<file path="config.mk">
export PLATFORM = asap7
export DESIGN_NAME = spi_master_transmit_flat
export DESIGN_NICKNAME = d
export VERILOG_FILES = /design/src/rtl/spi_master_transmit_pkg.sv /design/src/rtl/spi_master_transmit_if.sv /design/src/rtl/spi_master_transmit_clk_div.sv /design/src/rtl/spi_master_transmit.sv /design/src/flat_wrapper.sv
export SDC_FILE = /design/constraint.sdc
export NUM_CORES = 1
export LEC_CHECK = 0
export BUFFER_PORTS_ARGS = -buffer_cell BUFx2_ASAP7_75t_R
export CAP_MARGIN = 5
export CORE_AREA = 1 1 17.2 11
export CORNER = BC
export CTS_CLUSTER_SIZE = 14
export DETAILED_ROUTE_END_ITERATION = 12
export DIE_AREA = 0 0 18.2 12
export MAX_ROUTING_LAYER = M5
export PLACE_DENSITY_LB_ADDON = 0.1
export SLEW_MARGIN = 10
export SYNTH_ARGS = -nofsm -noshare
export SYNTH_HDL_FRONTEND = slang
export SYNTH_SLANG_ARGS = --single-unit
</file>
<file path="constraint.sdc">
# times in ps, capacitances in fF
create_clock -name clk -period 260 [get_ports clk]
set_input_delay 26 -clock clk [delete_from_list [all_inputs] [get_ports clk]]
set_output_delay 26 -clock clk [all_outputs]
set_load 1 [all_outputs]
</file>
<file path="src/rtl/spi_master_transmit_pkg.sv">
// Shared constants, state type and frame packing for the SPI cursor transmitter.
package spi_tx_pkg;

    localparam int FRAME_BITS = 32;
    localparam int X_LSB      = 16;
    localparam int Y_LSB      = 0;
    localparam int COORD_W    = 10;

    typedef enum logic [1:0] {
        ST_IDLE  = 2'd0,
        ST_SHIFT = 2'd1,
        ST_GAP   = 2'd2,
        ST_SYNC  = 2'd3
    } state_e;

    function automatic logic [FRAME_BITS-1:0] frame_word(
        input logic [COORD_W-1:0] x,
        input logic [COORD_W-1:0] y
    );
        logic [FRAME_BITS-1:0] w;
        w = '0;
        w[X_LSB +: COORD_W] = x;
        w[Y_LSB +: COORD_W] = y;
        return w;
    endfunction

endpackage

</file>
<file path="src/rtl/spi_master_transmit_if.sv">
// Valid/ready coordinate handshake between a producer and the SPI transmitter.
interface spi_master_transmit_if;
    import spi_tx_pkg::*;

    logic               valid;
    logic               ready;
    logic [COORD_W-1:0] x;
    logic [COORD_W-1:0] y;

    modport master (output valid, output x, output y, input ready);
    modport slave  (input valid, input x, input y, output ready);

endinterface

</file>
<file path="src/rtl/spi_master_transmit_clk_div.sv">
// sck generator: CLK_DIV cycles low then CLK_DIV high, with one-cycle rise/fall strobes.
module spi_clk_div #(
    parameter int CLK_DIV = 4
) (
    input  logic clk,
    input  logic reset_n,
    input  logic i_en,
    output logic o_sck,
    output logic o_rise,
    output logic o_fall
);

    logic [7:0] r_cnt;
    logic       r_sck;
    logic       w_wrap;

    // Strobes mark the edge on which sck is about to toggle.
    assign w_wrap = i_en & (r_cnt == 8'(CLK_DIV - 1));
    assign o_rise = w_wrap & ~r_sck;
    assign o_fall = w_wrap & r_sck;
    assign o_sck  = r_sck;

    always_ff @(posedge clk or negedge reset_n) begin
        if (!reset_n) begin
            r_cnt <= '0;
            r_sck <= 1'b0;
        end else if (!i_en) begin
            r_cnt <= '0;
            r_sck <= 1'b0;
        end else if (w_wrap) begin
            r_cnt <= '0;
            r_sck <= ~r_sck;
        end else begin
            r_cnt <= r_cnt + 8'd1;
        end
    end

endmodule

</file>
<file path="src/rtl/spi_master_transmit.sv">
// SPI transmitter for 32-bit {x,y} cursor frames, MSB first, idle-low sck.
// Define SPI_TX_SYNC_EN to send one all-zero alignment frame after reset.
module spi_master_transmit
    import spi_tx_pkg::*;
#(
    parameter int CLK_DIV = 4,
    parameter int GAP     = 8
) (
    input  logic                  clk,
    input  logic                  reset_n,
    spi_master_transmit_if.slave  bus,
    output logic                  sck,
    output logic                  sdo,
    output logic                  busy
);

    localparam logic [1:0] S_IDLE  = ST_IDLE;
    localparam logic [1:0] S_SHIFT = ST_SHIFT;
    localparam logic [1:0] S_GAP   = ST_GAP;
`ifdef SPI_TX_SYNC_EN
    localparam logic [1:0] S_SYNC  = ST_SYNC;
`endif

    logic [1:0]            r_state;
    logic [FRAME_BITS-1:0] r_shift;
    logic [4:0]            r_bit;
    logic                  r_last;
    logic [7:0]            r_gap;
    logic                  w_run;
    logic                  w_rise;
    logic                  w_fall;
    logic                  w_accept;

`ifdef SPI_TX_SYNC_EN
    logic r_pend;

    assign bus.ready = (r_state == S_IDLE) & ~r_pend;
    assign w_run     = (r_state == S_SHIFT) | (r_state == S_SYNC);

    always_ff @(posedge clk or negedge reset_n) begin
        if (!reset_n)
            r_pend <= 1'b1;
        else if (r_state == S_IDLE)
            r_pend <= 1'b0;
    end
`else
    assign bus.ready = (r_state == S_IDLE);
    assign w_run     = (r_state == S_SHIFT);
`endif

    assign w_accept = bus.valid & bus.ready;
    assign busy     = (r_state != S_IDLE);
    assign sdo      = w_run & r_shift[FRAME_BITS-1];

    spi_clk_div #(.CLK_DIV(CLK_DIV)) u_div (
        .clk     (clk),
        .reset_n (reset_n),
        .i_en    (w_run),
        .o_sck   (sck),
        .o_rise  (w_rise),
        .o_fall  (w_fall)
    );

    always_ff @(posedge clk or negedge reset_n) begin
        if (!reset_n) begin
            r_state <= S_IDLE;
            r_shift <= '0;
            r_bit   <= '0;
            r_last  <= 1'b0;
            r_gap   <= '0;
        end else begin
            unique case (r_state)
                S_IDLE: begin
`ifdef SPI_TX_SYNC_EN
                    if (r_pend) begin
                        r_state <= S_SYNC;
                        r_shift <= '0;
                        r_bit   <= '0;
                        r_last  <= 1'b0;
                    end else
`endif
                    if (w_accept) begin
                        r_state <= S_SHIFT;
                        r_shift <= frame_word(bus.x, bus.y);
                        r_bit   <= '0;
                        r_last  <= 1'b0;
                    end
                end
`ifdef SPI_TX_SYNC_EN
                S_SHIFT, S_SYNC: begin
`else
                S_SHIFT: begin
`endif
                    // Final bit is armed on the 32nd rise so the counter never wraps.
                    if (w_rise && r_bit == 5'd31)
                        r_last <= 1'b1;
                    if (w_fall) begin
                        r_shift <= {r_shift[FRAME_BITS-2:0], 1'b0};
                        if (r_last) begin
                            r_state <= S_GAP;
                            r_gap   <= '0;
                        end else begin
                            r_bit <= r_bit + 5'd1;
                        end
                    end
                end
                S_GAP: begin
                    if (r_gap == 8'(GAP - 1))
                        r_state <= S_IDLE;
                    else
                        r_gap <= r_gap + 8'd1;
                end
                default: r_state <= S_IDLE;
            endcase
        end
    end

endmodule

</file>
<file path="src/flat_wrapper.sv">
// flat-port wrapper written by rule: the top's interface ports become plain ports
module spi_master_transmit_flat import spi_tx_pkg::*;
#(
    parameter int CLK_DIV = 4,
    parameter int GAP     = 8
)
  (clk, reset_n, sck, sdo, busy, bus_valid, bus_x, bus_y, bus_ready);
  spi_master_transmit_if bus_i ();
  input  logic clk;
  input  logic reset_n;
  output logic sck;
  output logic sdo;
  output logic busy;
  input wire logic [$bits(bus_i.valid)-1:0] bus_valid;
  input wire logic [$bits(bus_i.x)-1:0] bus_x;
  input wire logic [$bits(bus_i.y)-1:0] bus_y;
  output wire logic [$bits(bus_i.ready)-1:0] bus_ready;
  assign bus_i.valid = bus_valid;
  assign bus_i.x = bus_x;
  assign bus_i.y = bus_y;
  assign bus_ready = bus_i.ready;
  spi_master_transmit #(.CLK_DIV(CLK_DIV), .GAP(GAP)) u_core (.clk(clk), .reset_n(reset_n), .bus(bus_i), .sck(sck), .sdo(sdo), .busy(busy));
endmodule
</file>
== Word level (Yosys, flattened, before mapping) ==
Cells that the tools add are included.
Widths: inputs -> output; s select.
Word-level totals
  RAM bits: 0
  register bits after elaboration: 57
  ROM bits: 0
  output and inout bits: 4
  memories: 0
  input bits: 23
  logic and storage cells: 62
  latch bits: 0
Operators by class
  multiplexer cells: 23
  shift-type cells: 0
  reductions and logical operators: 10
  div/mod/pow operators: 0
  add/subtract/negate cells: 3
  $mul: 0
  equality and inequality tests: 13
  bitwise logic cells: 6
  order comparisons: 0
Operators by type and width (number)
  $mux 32: 2
  $pmux 32 s2: 1
  $mux 8: 5
  $add 8x1->8 const B: 2
  $pmux 8 s2: 1
  $mux 5: 3
  $reduce_and 4->1: 3
  $ne 2x1->1 const B: 5
  $pmux 5 s2: 1
  $eq 8x2->1 const B: 1
  $eq 8x3->1 const B: 1
  $mux 2: 4
  $ne 2x2->1 const B: 3
  $pmux 2 s3: 1
  $reduce_and 3->1: 2
  $reduce_bool 2->1: 3
  $add 5x1->5 const B: 1
  $and 1x1->1: 5
  $eq 5x5->1 const B: 1
  $mux 1: 4
  $eq 2x1->1 const B: 1
  $eq 2x2->1 const B: 1
  $logic_not 2->1: 1
  $pmux 1 s2: 1
  2 further kinds: 2

== Depth between registers and ports, before layout ==
Gate-level depths: netlist of the first run.
  word-level depth: 6
  gate-level depth with buffers: 6
  mapped depth without buffers: 5

== Hierarchy ==
From an unflattened synthesis of the first run, not the netlist that was laid out.
Unflattened totals
  cell total of the unflattened synthesis: 334
  area total of the unflattened synthesis: 46.160 um^2
By module, submodules not included
  spi_master_transmit: cells an instance 291, area an instance 39.366 um^2, sequential area each 18.196 um^2, times used 1
  spi_clk_div: cells an instance 43, area an instance 6.794 um^2, sequential area each 3.412 um^2, times used 1

== Least setup slack after synthesis of the first run ==
No wires, ideal clock.
  path kind: flip-flop to flip-flop
  start: register u_core.r_state[0]
  end: register u_core.r_bit[2]
  path slack: 73.0 ps
  buffers on the path: 1
  arrival time: 172.2 ps
  data required time: 245.2 ps
  stages on the path, launching flop included: 6
  setup time: 14.8 ps
  period minus slack after synthesis: 187.0 ps
  cells stage by stage: DFFASRHQNx1 INVx1 BUFx2 AND5x1 AO21x1 OA31x2
On the way
  word-level cells in the longest chain between the ends: 5
  elaborated cells on any way between the ends: 11
  those cells by class: eq/ne: 4; mux: 1; bitwise: 3; reduce/logical: 3
Ends and longest elaborated chain
  from (decl): RTL line spi_master_transmit.sv:24  | logic [1:0] r_state;
  from (signal assigned): RTL line spi_master_transmit.sv:66  | r_state <= S_IDLE;
  from (signal assigned): RTL line spi_master_transmit.sv:83  | r_state <= S_SHIFT;
  from (signal assigned): RTL line spi_master_transmit.sv:100  | r_state <= S_GAP;
  $eq 2x1->1: RTL line spi_master_transmit.sv:48, spi_master_transmit.sv:72
  $and 1x1->1: RTL line spi_master_transmit_clk_div.sv:18  | assign w_wrap = i_en & (r_cnt == 8'(CLK_DIV - 1));
  $and 1x1->1: RTL line spi_master_transmit_clk_div.sv:20  | assign o_fall = w_wrap & r_sck;
  $ne 2x1->1 (no line)
  $reduce_and 4->1 (no line)
  to (signal assigned): RTL line spi_master_transmit.sv:103  | r_bit <= r_bit + 5'd1;
  to (decl): RTL line spi_master_transmit.sv:26  | logic [4:0] r_bit;
Several ways; a longest one is shown, not always the timed one.
A chain may end at the register's enable or synchronous reset.

== Worst setup path after layout of the first run ==
  start: register u_core.r_state[0]
  end: output sdo
On the way
  word-level cells in the longest chain between the ends: 2
Ends and longest elaborated chain
  $eq 2x1->1: RTL line spi_master_transmit.sv:48  | assign w_run = (r_state == S_SHIFT);
  $and 1x1->1: RTL line spi_master_transmit.sv:53  | assign sdo = w_run & r_shift[FRAME_BITS-1];
  to (decl): RTL line flat_wrapper.sv:12  | output logic sdo;
No other way between the ends.

==> qor.txt, run 1 <==
First-pass GRT wire length = 1580 µm
Drc violations = 0
Pleak = 27.6 nW
Startpoint types = register
Predominant post-synthesis flop cell = DFFASRHQNx1
Clock power frac = 56.3%
Yosys reg bits = 57
Nets = 423
Reg clk slew, reported paths = 17 ps
Final Slew Violations = 0
Max incr delay on CP = 63 ps
Hold-fix buffers at CTS = 21
N_diodes = 0
WL M2 = 478 µm
Cell count after placement = 440
Logic pwr share = 6.0%
IO Pins = 27
Largest net degree at the start of global routing = 38
Crit path capture type = output pin
Max Fclk = 4.13 GHz
Fin crit share = 93.2%
GRT overflow = 0
Sequential power share = 37.7%
Detailed Place HPWL = 649 µm
M3 WL post-DR = 422 µm
Via/cell ratio = 7.01
Bufs on Longest Clock Path = 2
Ratio of cells with drive above 1 in the final layout = 29.6%
Synth cell count leaders = 57 x DFFASRHQNx1, 39 x OAI21x1, 26 x NAND2x1
Postcts setup bufs = 0
Final Hold Viols = 0
Worst IR Drop VDD = 2.75 mV
Htree depth = 3
Fin crit period = 242 ps
Synth Cell Area = 46.4 µm²
RSZ-0062 raised after global routing = false
Kind of critical path = reg2out
Pwr dens = 9360 nW/µm²
Total core area = 157 µm²
Run status = completed
Area share of the largest cell type after synthesis = 46.6%
CP required = 234 ps
Worst min path class = in2async
Synth Area per Inst = 0.156 µm²
Final Setup Violations = 0
Die height = 12 µm
Final WL = 992 µm
Die X = 18.2 µm
Post-Route Setup TNS = 0 ps
Worst slew pin tran = 129 ps
Fin cells = 477
Sw frac = 28.8%
Clock root cell = BUFx4
Tot GR Track Use = 7.39%
Wire length per cell = 2.08 µm
DRT iter0 DRCs = 57
Num CTS Buffers = 9
Vias in the first global route = 3041
Port Buffers = 26
CP cell instances = INVx2, NAND2x1, NOR2x1, BUFx2
Num rows = 36
Worst-Skew Late Latency = 46 ps
Worst rel slew slack = 59.6%
Worst-path maximum fanout = 14
Post-synthesis sequential area ratio = 46.6%
Post-CTS Resized = 0
Initial Util = 29.6%
Total die area = 218 µm²
Layout area overhead = 19.7%
Synthesized instance count = 298
Post-synth ARST share = 100%
Switching power = 0.150 mW
Clock Skew = 3.29 ps
Max Cap Viol = 0
CTS tree = done
Ys Warns = 1
Top cells by area, synth = DFFASRHQNx1 47%, OAI21x1 9.8%, OA211x2 5.5%
Synth unique cells = 36
Gpl congestion = 0.576
Cell-internal power = 0.370 mW
Most frequent cell after synthesis = DFFASRHQNx1
Slowest CP cell = DFFASRHQNx1
WP data arrival = 216 ps
M4 WL = 73 µm
Antenna viol nets, final = 0
# clock sinks = 57
Number of iterations in the first detailed-routing pass = 2
Most area-hungry cell type in the Yosys netlist = DFFASRHQNx1
Vias after detailed routing = 3345
## path summary, 6_finish.rpt
| kind | start | endpoint | slack, ps | depth (start not counted) |
|---|---|---|---|---|
| max in group asynchronous | reset_n | u_core.r_bit[4] | 185 | 2 |
| max reg2reg | u_core.u_div.r_cnt[4] | u_core.r_shift[22] | 48 | 6 |
| min | reset_n | u_core.r_shift[31] | 2 | 1 |
| min reg2reg | u_core.r_shift[13] | u_core.r_shift[13] | 37 | 1 |
| max | u_core.r_state[0] | sdo | 18 | 4 |
| min in group clk | bus_y[7] | u_core.r_shift[7] | 4 | 4 |
## sequential cells by signal, summed over array words and instances, names as in the netlist
name,count
u_core.r_last,1
u_core.u_div.o_sck,1
u_core.r_gap,8
u_core.r_state,2
u_core.r_shift,32
u_core.r_bit,5
u_core.u_div.r_cnt,8
## power groups by stage
stage                     logic (mW)  clock network (mW)  registers [mW]
after CTS                     0.0313               0.300           0.196
after global placement        0.0247                   0           0.202
after detailed placement      0.0247                   0           0.202
after floorplan              0.00782                   0           0.202
final                         0.0310               0.292           0.196
after global routing          0.0335               0.310           0.196
## kinds of logic (layout without fill, tap and decap cells)
family / Yosys count / in the layout / synth area share (%)
buffers and inverters: 39 / 90 / 5.41
flip-flops: 57 / 57 / 46.6
other: 1 / 57 / 0.0943
XOR/XNOR: 5 / 5 / 1.73
AND/OR/NAND/NOR: 92 / 92 / 19.4
AO/OA/AOI/OAI: 104 / 104 / 26.8
## cell usage in the layout, fill, tap and decap left out, drive strengths merged, types with 2 or more instances in the layout
cell type and count:
OR5 4, AO21 6, NOR2 4, AOI21 21
XOR2 3, OA211 22, OA21 3, OAI21 39
AO211 2, AO221 2, AND5 3, DFFASRHQN 57
NAND2 27, INV 22, AND4 7, AND3 11
OR4 17, OR3 8, TIEHI 57, XNOR2 2
AO32 5, AND2 9, BUF 68
## worst max-delay path: cells and delay by family (launching register included)
family / cells / cell delay (ps)
buffers and inverters: 2 / 43
flip-flops: 1 / 63
AND/OR/NAND/NOR: 2 / 61
## routing by layer
layer	vias up	track usage (%)	part of all wire, %
M7	-	-	0
M6	0	-	0
M5	0	1.26	1.8
M4	25	2.31	7.4
M3	164	9.30	43
M2	1916	15.4	48
M1	1240	-	-
## through the flow
| step | util (%) | power, mW | cell area (µm²) | hold slack, ps | worst slack [ps] |
|---|---|---|---|---|---|
| after floorplan | - | 0.209 | 48.8 | 9.10 | 73.0 |
| after global placement | 33.2 | 0.226 | 52.1 | 37.5 | 57.5 |
| after detailed placement | 33.2 | 0.226 | 52.1 | 37.4 | 54.7 |
| after CTS | 35.4 | 0.527 | 55.5 | 2.66 | 16.5 |
| after global routing | 35.4 | 0.539 | 55.5 | 2.24 | 6.76 |
| final | 35.4 | 0.519 | 55.5 | 2.49 | 17.6 |
## final cells by class
cell class | count | area, µm²
clock buffers | 13 | 1.63
well taps | 72 | 2.10
fillers | 803 | 101
inverters | 19 | 0.904
repair buffers | 55 | 4.30
clock inverters | 3 | 0.248
multi-input cells | 201 | 22.2
tie cells | 57 | 2.49
flip-flops and latches | 57 | 21.6
No activity file was read; power rests on OpenSTA's default activity.
==> inputs of run 2 (changes only) <==
--- a/config.mk
+++ b/config.mk
@@ -11,3 +11,2 @@
 export CORNER = BC
-export CTS_CLUSTER_SIZE = 14
 export DETAILED_ROUTE_END_ITERATION = 12
--- a/constraint.sdc
+++ b/constraint.sdc
@@ -4,2 +4,2 @@
 set_output_delay 26 -clock clk [all_outputs]
-set_load 1 [all_outputs]
+set_load 10 [all_outputs]
==> run 2 against run 1 <==
  * Flip-flop and latch count unchanged
  * Hold slack improved by 2.6 ps
  * Sequential power about the same
  * Largest cell class unchanged
  * Global-route usage decreased by 0.21 points
  * Critical path type unchanged
==> qor.txt, run 2 (same netlist as run 1, synthesis figures left out) <==
Run status = completed
CTS tree = done
Tot GR Track Use = 7.18% (-0.21 points)
Die height = 12 µm (unchanged)
CP cell instances = INVx2, NAND2x2, NOR2x1, BUFx2
Detailed Place HPWL = 639 µm (-1.6%)
Drc violations = 0 (unchanged)
DRT iter0 DRCs = 61 (+7.0%)
Registers with the most flip-flops = u_core.r_shift (32), u_core.r_gap (8), u_core.u_div.r_cnt (8)
Port Buffers = 26 (unchanged)
Final Hold Viols = 0 (unchanged)
Max reg flops = 32 (unchanged)
Max incr delay on CP = 62 ps (about the same)
Pleak = 27.6 nW (+0.14%)
Layout area overhead = 19.8%
M3 WL post-DR = 392 µm (-7.1%)
Fin util = 35.4% (+0.037 points)
Most flops, register = u_core.r_shift
Crit path capture type = output pin
Initial Util = 29.6% (unchanged)
Hold WS = 5.10 ps (+2.61 ps)
Kind of critical path = reg2out
Die X = 18.2 µm (unchanged)
Htree depth = 3 (unchanged)
Worst rel slew slack = 53.7% (-5.8 points)
IO Pins = 27 (unchanged)
Final WL = 955 µm (-3.7%)
Startpoint types = register
Nets = 424 (+0.24%)
Vias after detailed routing = 3357 (+0.36%)
Most frequent cells in the layout = 57 x DFFASRHQNx1, 57 x TIEHIx1, 50 x BUFx2
WL M2 = 478 µm (unchanged)
Final Slew Violations = 0 (unchanged)
Worst-Skew Late Latency = 45 ps (about the same)
Clock Skew = 2.76 ps (-0.529 ps)
Worst IR Drop VDD = 3.52 mV (+28%)
Vias in the first global route = 2955 (-2.8%)
Max Fclk = 4.23 GHz (+2.6%)
Num rows = 36 (unchanged)
Multi-input combinational cell area = 22.3 µm² (+0.26%)
First-pass GRT wire length = 1540 µm (-3.1%)
Fillers = 781 (-2.7%)
Register area = 21.6 µm² (unchanged)
N_diodes = 0 (unchanged)
Final Setup Violations = 0 (unchanged)
WP data arrival = 210 ps (-6 ps)
GRT overflow = 0 (unchanged)
Antenna viol nets, final = 0 (unchanged)
Bufs on Longest Clock Path = 2 (unchanged)
Tot Pwr = 0.517 mW (-0.55%)
CP required = 234 ps (about the same)
Wire length per cell = 2.00 µm (-3.9%)
M4 WL = 65 µm (-11%)
Via/cell ratio = 7.02 (+0.15%)
Num CTS Buffers = 9 (unchanged)
# clock sinks = 57 (unchanged)
Worst-path maximum fanout = 14 (unchanged)
Ratio of cells with drive above 1 in the final layout = 30.0% (+0.42 points)
Pwr dens = 9300 nW/µm² (-0.65%)
Largest net degree at the start of global routing = 58 (+53%)
Total die area = 218 µm² (unchanged)
Reg clk slew, reported paths = 16 ps (-2 ps)
Fin crit period = 236 ps (-6.18 ps)
Clock root cell = BUFx4
Number of iterations in the first detailed-routing pass = 2 (unchanged)
Highest routed layer = M5
Slowest CP cell = DFFASRHQNx1
Fin crit share = 90.9% (-2.4 points)
RSZ-0062 raised after global routing = false
Worst slew pin tran = 148 ps (+18.7 ps)
Total core area = 157 µm² (unchanged)
Max Cap Viol = 0 (unchanged)
Post-Route Setup TNS = 0 ps (unchanged)
Worst min path class = in2reg
Gpl congestion = 0.538 (-6.7%)
[run 2: cell types whose count changed in the layout (fill, tap and decap cells not counted)]
cell and delta:
BUFx2 +2, BUFx3 +2, INVx4 -2, BUFx6f -1, NAND2x1 -1, NAND2x2 +1
[run 2: worst max-delay path: cells and delay by family (launching register included)]
family | cells | cell delay [ps]
flip-flops | 1 | 62
buffers and inverters | 2 | 57
AND/OR/NAND/NOR | 2 | 43
[run 2: through the flow]
step           setup slack [ps]  area, µm²  cells
6_report                   23.8       55.6    478
5_1_grt                    11.6       55.6    478
4_1_cts                    5.03       55.5    478
3_5_place_dp               57.2       52.1    441
3_3_place_gp               57.8       52.1    441
2_1_floorplan              43.5       48.8    354
[run 2: cell type report]
class                           count  share of cell area (%)
Clock buffer                       15                    3.20
Clock inverter                      1                   0.131
Inverter                           19                    1.63
Multi-Input combinational cell    201                    40.1
Sequential cell                    57                    38.9
Tap cell                           72                    3.78
Tie cell                           57                    4.49
Timing Repair Buffer               56                    7.79
[run 2: worst paths after layout]
path | to | slack [ps] | cells past startpoint | from
worst min register to register | u_core.r_shift[12] | 38 | 1 | u_core.r_shift[12]
min in group asynchronous | u_core.r_shift[1] | 7 | 2 | reset_n
max in group asynchronous | u_core.r_shift[21] | 213 | 2 | reset_n
worst min-delay path | u_core.r_shift[18] | 5 | 4 | bus_x[2]
worst max register to register | u_core.r_shift[0] | 47 | 6 | u_core.u_div.r_cnt[4]
worst max-delay path | sdo | 24 | 4 | u_core.r_state[0]
[run 2: where the power goes]
group,total (mW),internal (mW),switching [mW]
Sequential,0.196,0.196,0
Clock,0.290,0.167,0.123
Combinational,0.0303,0.0111,0.0192
[run 2: timing repair]
action | in CTS | in global routing
endpoints found under the setup margin | 0 | 1
setup buffers | 0 | 0
resized for setup | 0 | 1
hold buffers | 21 | 0
hold endpoints to repair | 20 | 0
[run 2: per-layer routing]
| metal | vias up | track usage (%) |
|---|---|---|
| M4 | 25 | 2.24 |
| M3 | 122 | 8.67 |
| M7 | - | - |
| M2 | 1968 | 15.2 |
| M1 | 1242 | - |
| M5 | 0 | 1.42 |
| M6 | 0 | - |
==> inputs of run 3 (changes only) <==
Clock period 260 ps to 245 ps, I/O delays scaled along.
==> run 3 against run 2 <==
  * Hold slack lost 2.7 ps
  * Sequential power is 6% higher
  * Count of clock-buffer cells in the layout is 2 lower
  * Flip-flop and latch count unchanged
  * Via count down 2.0%
  * Register-to-register slack got worse by 8 ps
  * Worst setup slack lost 9.4 ps
==> qor.txt, run 3 (same netlist as run 1, synthesis figures left out) <==
Worst min path class = in2async
Antenna viol nets, final = 0 (unchanged)
Clock root cell = BUFx4
Port Buffers = 26 (unchanged)
Vias after detailed routing = 3290 (-2.0%)
CTS tree = done
Number of iterations in the first detailed-routing pass = 3 (+1)
Final Setup Violations = 0 (unchanged)
Run status = completed
IO Pins = 27 (unchanged)
Placement Cell Area = 52.5 µm² (+0.78%)
Cell-internal power = 0.397 mW (+5.9%)
Clock Skew = 3.18 ps (+0.420 ps)
RSZ-0062 raised after global routing = false
Num rows = 36 (unchanged)
Nets = 426 (+0.47%)
N_diodes = 0 (unchanged)
Drc violations = 0 (unchanged)
M3 WL post-DR = 409 µm (+4.3%)
M4 WL = 57 µm (-12%)
Logic pwr share = 6.0% (about the same)
Final Slew Violations = 0 (unchanged)
Initial Util = 29.6% (unchanged)
Sequential power share = 37.1% (-0.9 points)
Total core area = 157 µm² (unchanged)
Registers with the most flip-flops = u_core.r_shift (32), u_core.r_gap (8), u_core.u_div.r_cnt (8)
Bufs on Longest Clock Path = 2 (unchanged)
Worst-path maximum fanout = 14 (unchanged)
Kind of critical path = reg2out
Clock power frac = 56.9% (+0.8 points)
Gpl congestion = 0.544 (+1.2%)
Fin crit share = 94.1%
CP required = 221 ps (-14 ps)
Max reg flops = 32 (unchanged)
Wire length per cell = 2.06 µm (+3.2%)
Max incr delay on CP = 60 ps (-2 ps)
Vias in the first global route = 3040 (+2.9%)
Layout area overhead = 21.2%
Crit path capture type = output pin
GRT overflow = 0 (unchanged)
DRT iter0 DRCs = 84 (+38%)
WL M2 = 502 µm (+5.0%)
Tot GR Track Use = 7.48% (+0.29 points)
# clock sinks = 57 (unchanged)
Final instance area = 56.2 µm² (+1.2%)
Startpoint types = register
Final Hold Viols = 0 (unchanged)
Most flops, register = u_core.r_shift
WP data arrival = 206 ps (-4 ps)
Die height = 12 µm (unchanged)
Pwr dens = 9970 nW/µm² (+7.2%)
Total die area = 218 µm² (unchanged)
Slowest CP cell = DFFASRHQNx1
Num CTS Buffers = 9 (unchanged)
Pleak = 29.0 nW (+4.9%)
Tot Pwr = 0.560 mW (+8.4%)
Final WL = 990 µm (+3.7%)
Detailed Place HPWL = 671 µm (+5.0%)
Htree depth = 3 (unchanged)
Sw frac = 29.2% (+1.7 points)
Reg clk slew, reported paths = 16 ps (about the same)
Fin crit period = 231 ps
Max Cap Viol = 0 (unchanged)
Max Fclk = 4.34 GHz
Worst slew pin tran = 120 ps (-27.8 ps)
Worst-Skew Late Latency = 46 ps (about the same)
Worst IR Drop VDD = 3.63 mV (+3.2%)
Hold WS = 2.40 ps (-2.70 ps)
CP cell instances = INVx2, NAND2x2, NOR2x1, BUFx2
Via/cell ratio = 6.85 (-2.4%)
Die X = 18.2 µm (unchanged)
Ratio of cells with drive above 1 in the final layout = 30.4% (+0.34 points)
Largest net degree at the start of global routing = 39 (-33%)
First-pass GRT wire length = 1590 µm (+3.8%)
Switching power = 0.163 mW (+15%)
Post-Route Setup TNS = 0 ps (unchanged)
Most frequent cells in the layout = 57 x DFFASRHQNx1, 57 x TIEHIx1, 48 x BUFx2
Worst rel slew slack = 62.4% (+8.7 points)
## run 3: path summary, 6_finish.rpt
kind	from	to	slack (ps)	depth (start not counted)
hold reg to reg	u_core.r_shift[13]	u_core.r_shift[13]	38	1
hold / removal	reset_n	u_core.r_shift[1]	2	2
max in group asynchronous	reset_n	u_core.u_div.r_cnt[5]	180	3
setup reg to reg	u_core.r_state[0]	u_core.r_shift[22]	39	5
setup / recovery	u_core.r_state[0]	sdo	14	4
min in group clk	bus_x[2]	u_core.r_shift[18]	3	4
## run 3: worst max-delay path: cells and delay by family (launching register included)
kind                   cells  cell delay [ps]
buffers and inverters      2               52
DFF                        1               60
and+or+nand+nor            2               41
## run 3: what timing repair did
item,CTS,global route
setup endpoints to repair,1,1
hold endpoints to repair,25,0
setup buffers,0,1
hold buffers,22,0
resized for setup,1,0
## run 3: layout make-up
cell class	count	area, µm²
tap	72	2.10
clock inverter	3	0.248
sequential	57	21.6
inverter	19	0.904
fill	788	101
clock buffer	13	1.68
tie	57	2.49
timing repair buffer	58	4.90
multi-input combinational	201	22.3
## run 3: power by group through the flow
stage	combinational, mW	sequential [mW]	clock [mW]
after floorplan	0.00830	0.214	0
after global placement	0.0263	0.214	0
after detailed placement	0.0262	0.214	0
after CTS	0.0336	0.208	0.323
after global routing	0.0359	0.208	0.333
final	0.0335	0.208	0.319
## run 3: stage by stage
step	instances	utilization, %	setup WS (ps)
2_1_floorplan	354	-	28.5
3_3_place_gp	441	33.5	42.8
3_5_place_dp	441	33.5	41.8
4_1_cts	479	35.8	8.89
5_1_grt	480	35.8	4.17
6_report	480	35.8	14.4
## run 3: routing by layer
| metal | vias up | track usage [%] | share of wire (%) |
|---|---|---|---|
| M1 | 1246 | - | - |
| M2 | 1920 | 15.7 | 51 |
| M5 | 0 | 1.53 | 2.1 |
| M3 | 102 | 9.27 | 41 |
| M6 | 0 | - | 0 |
| M7 | - | - | 0 |
| M4 | 22 | 2.04 | 5.8 |
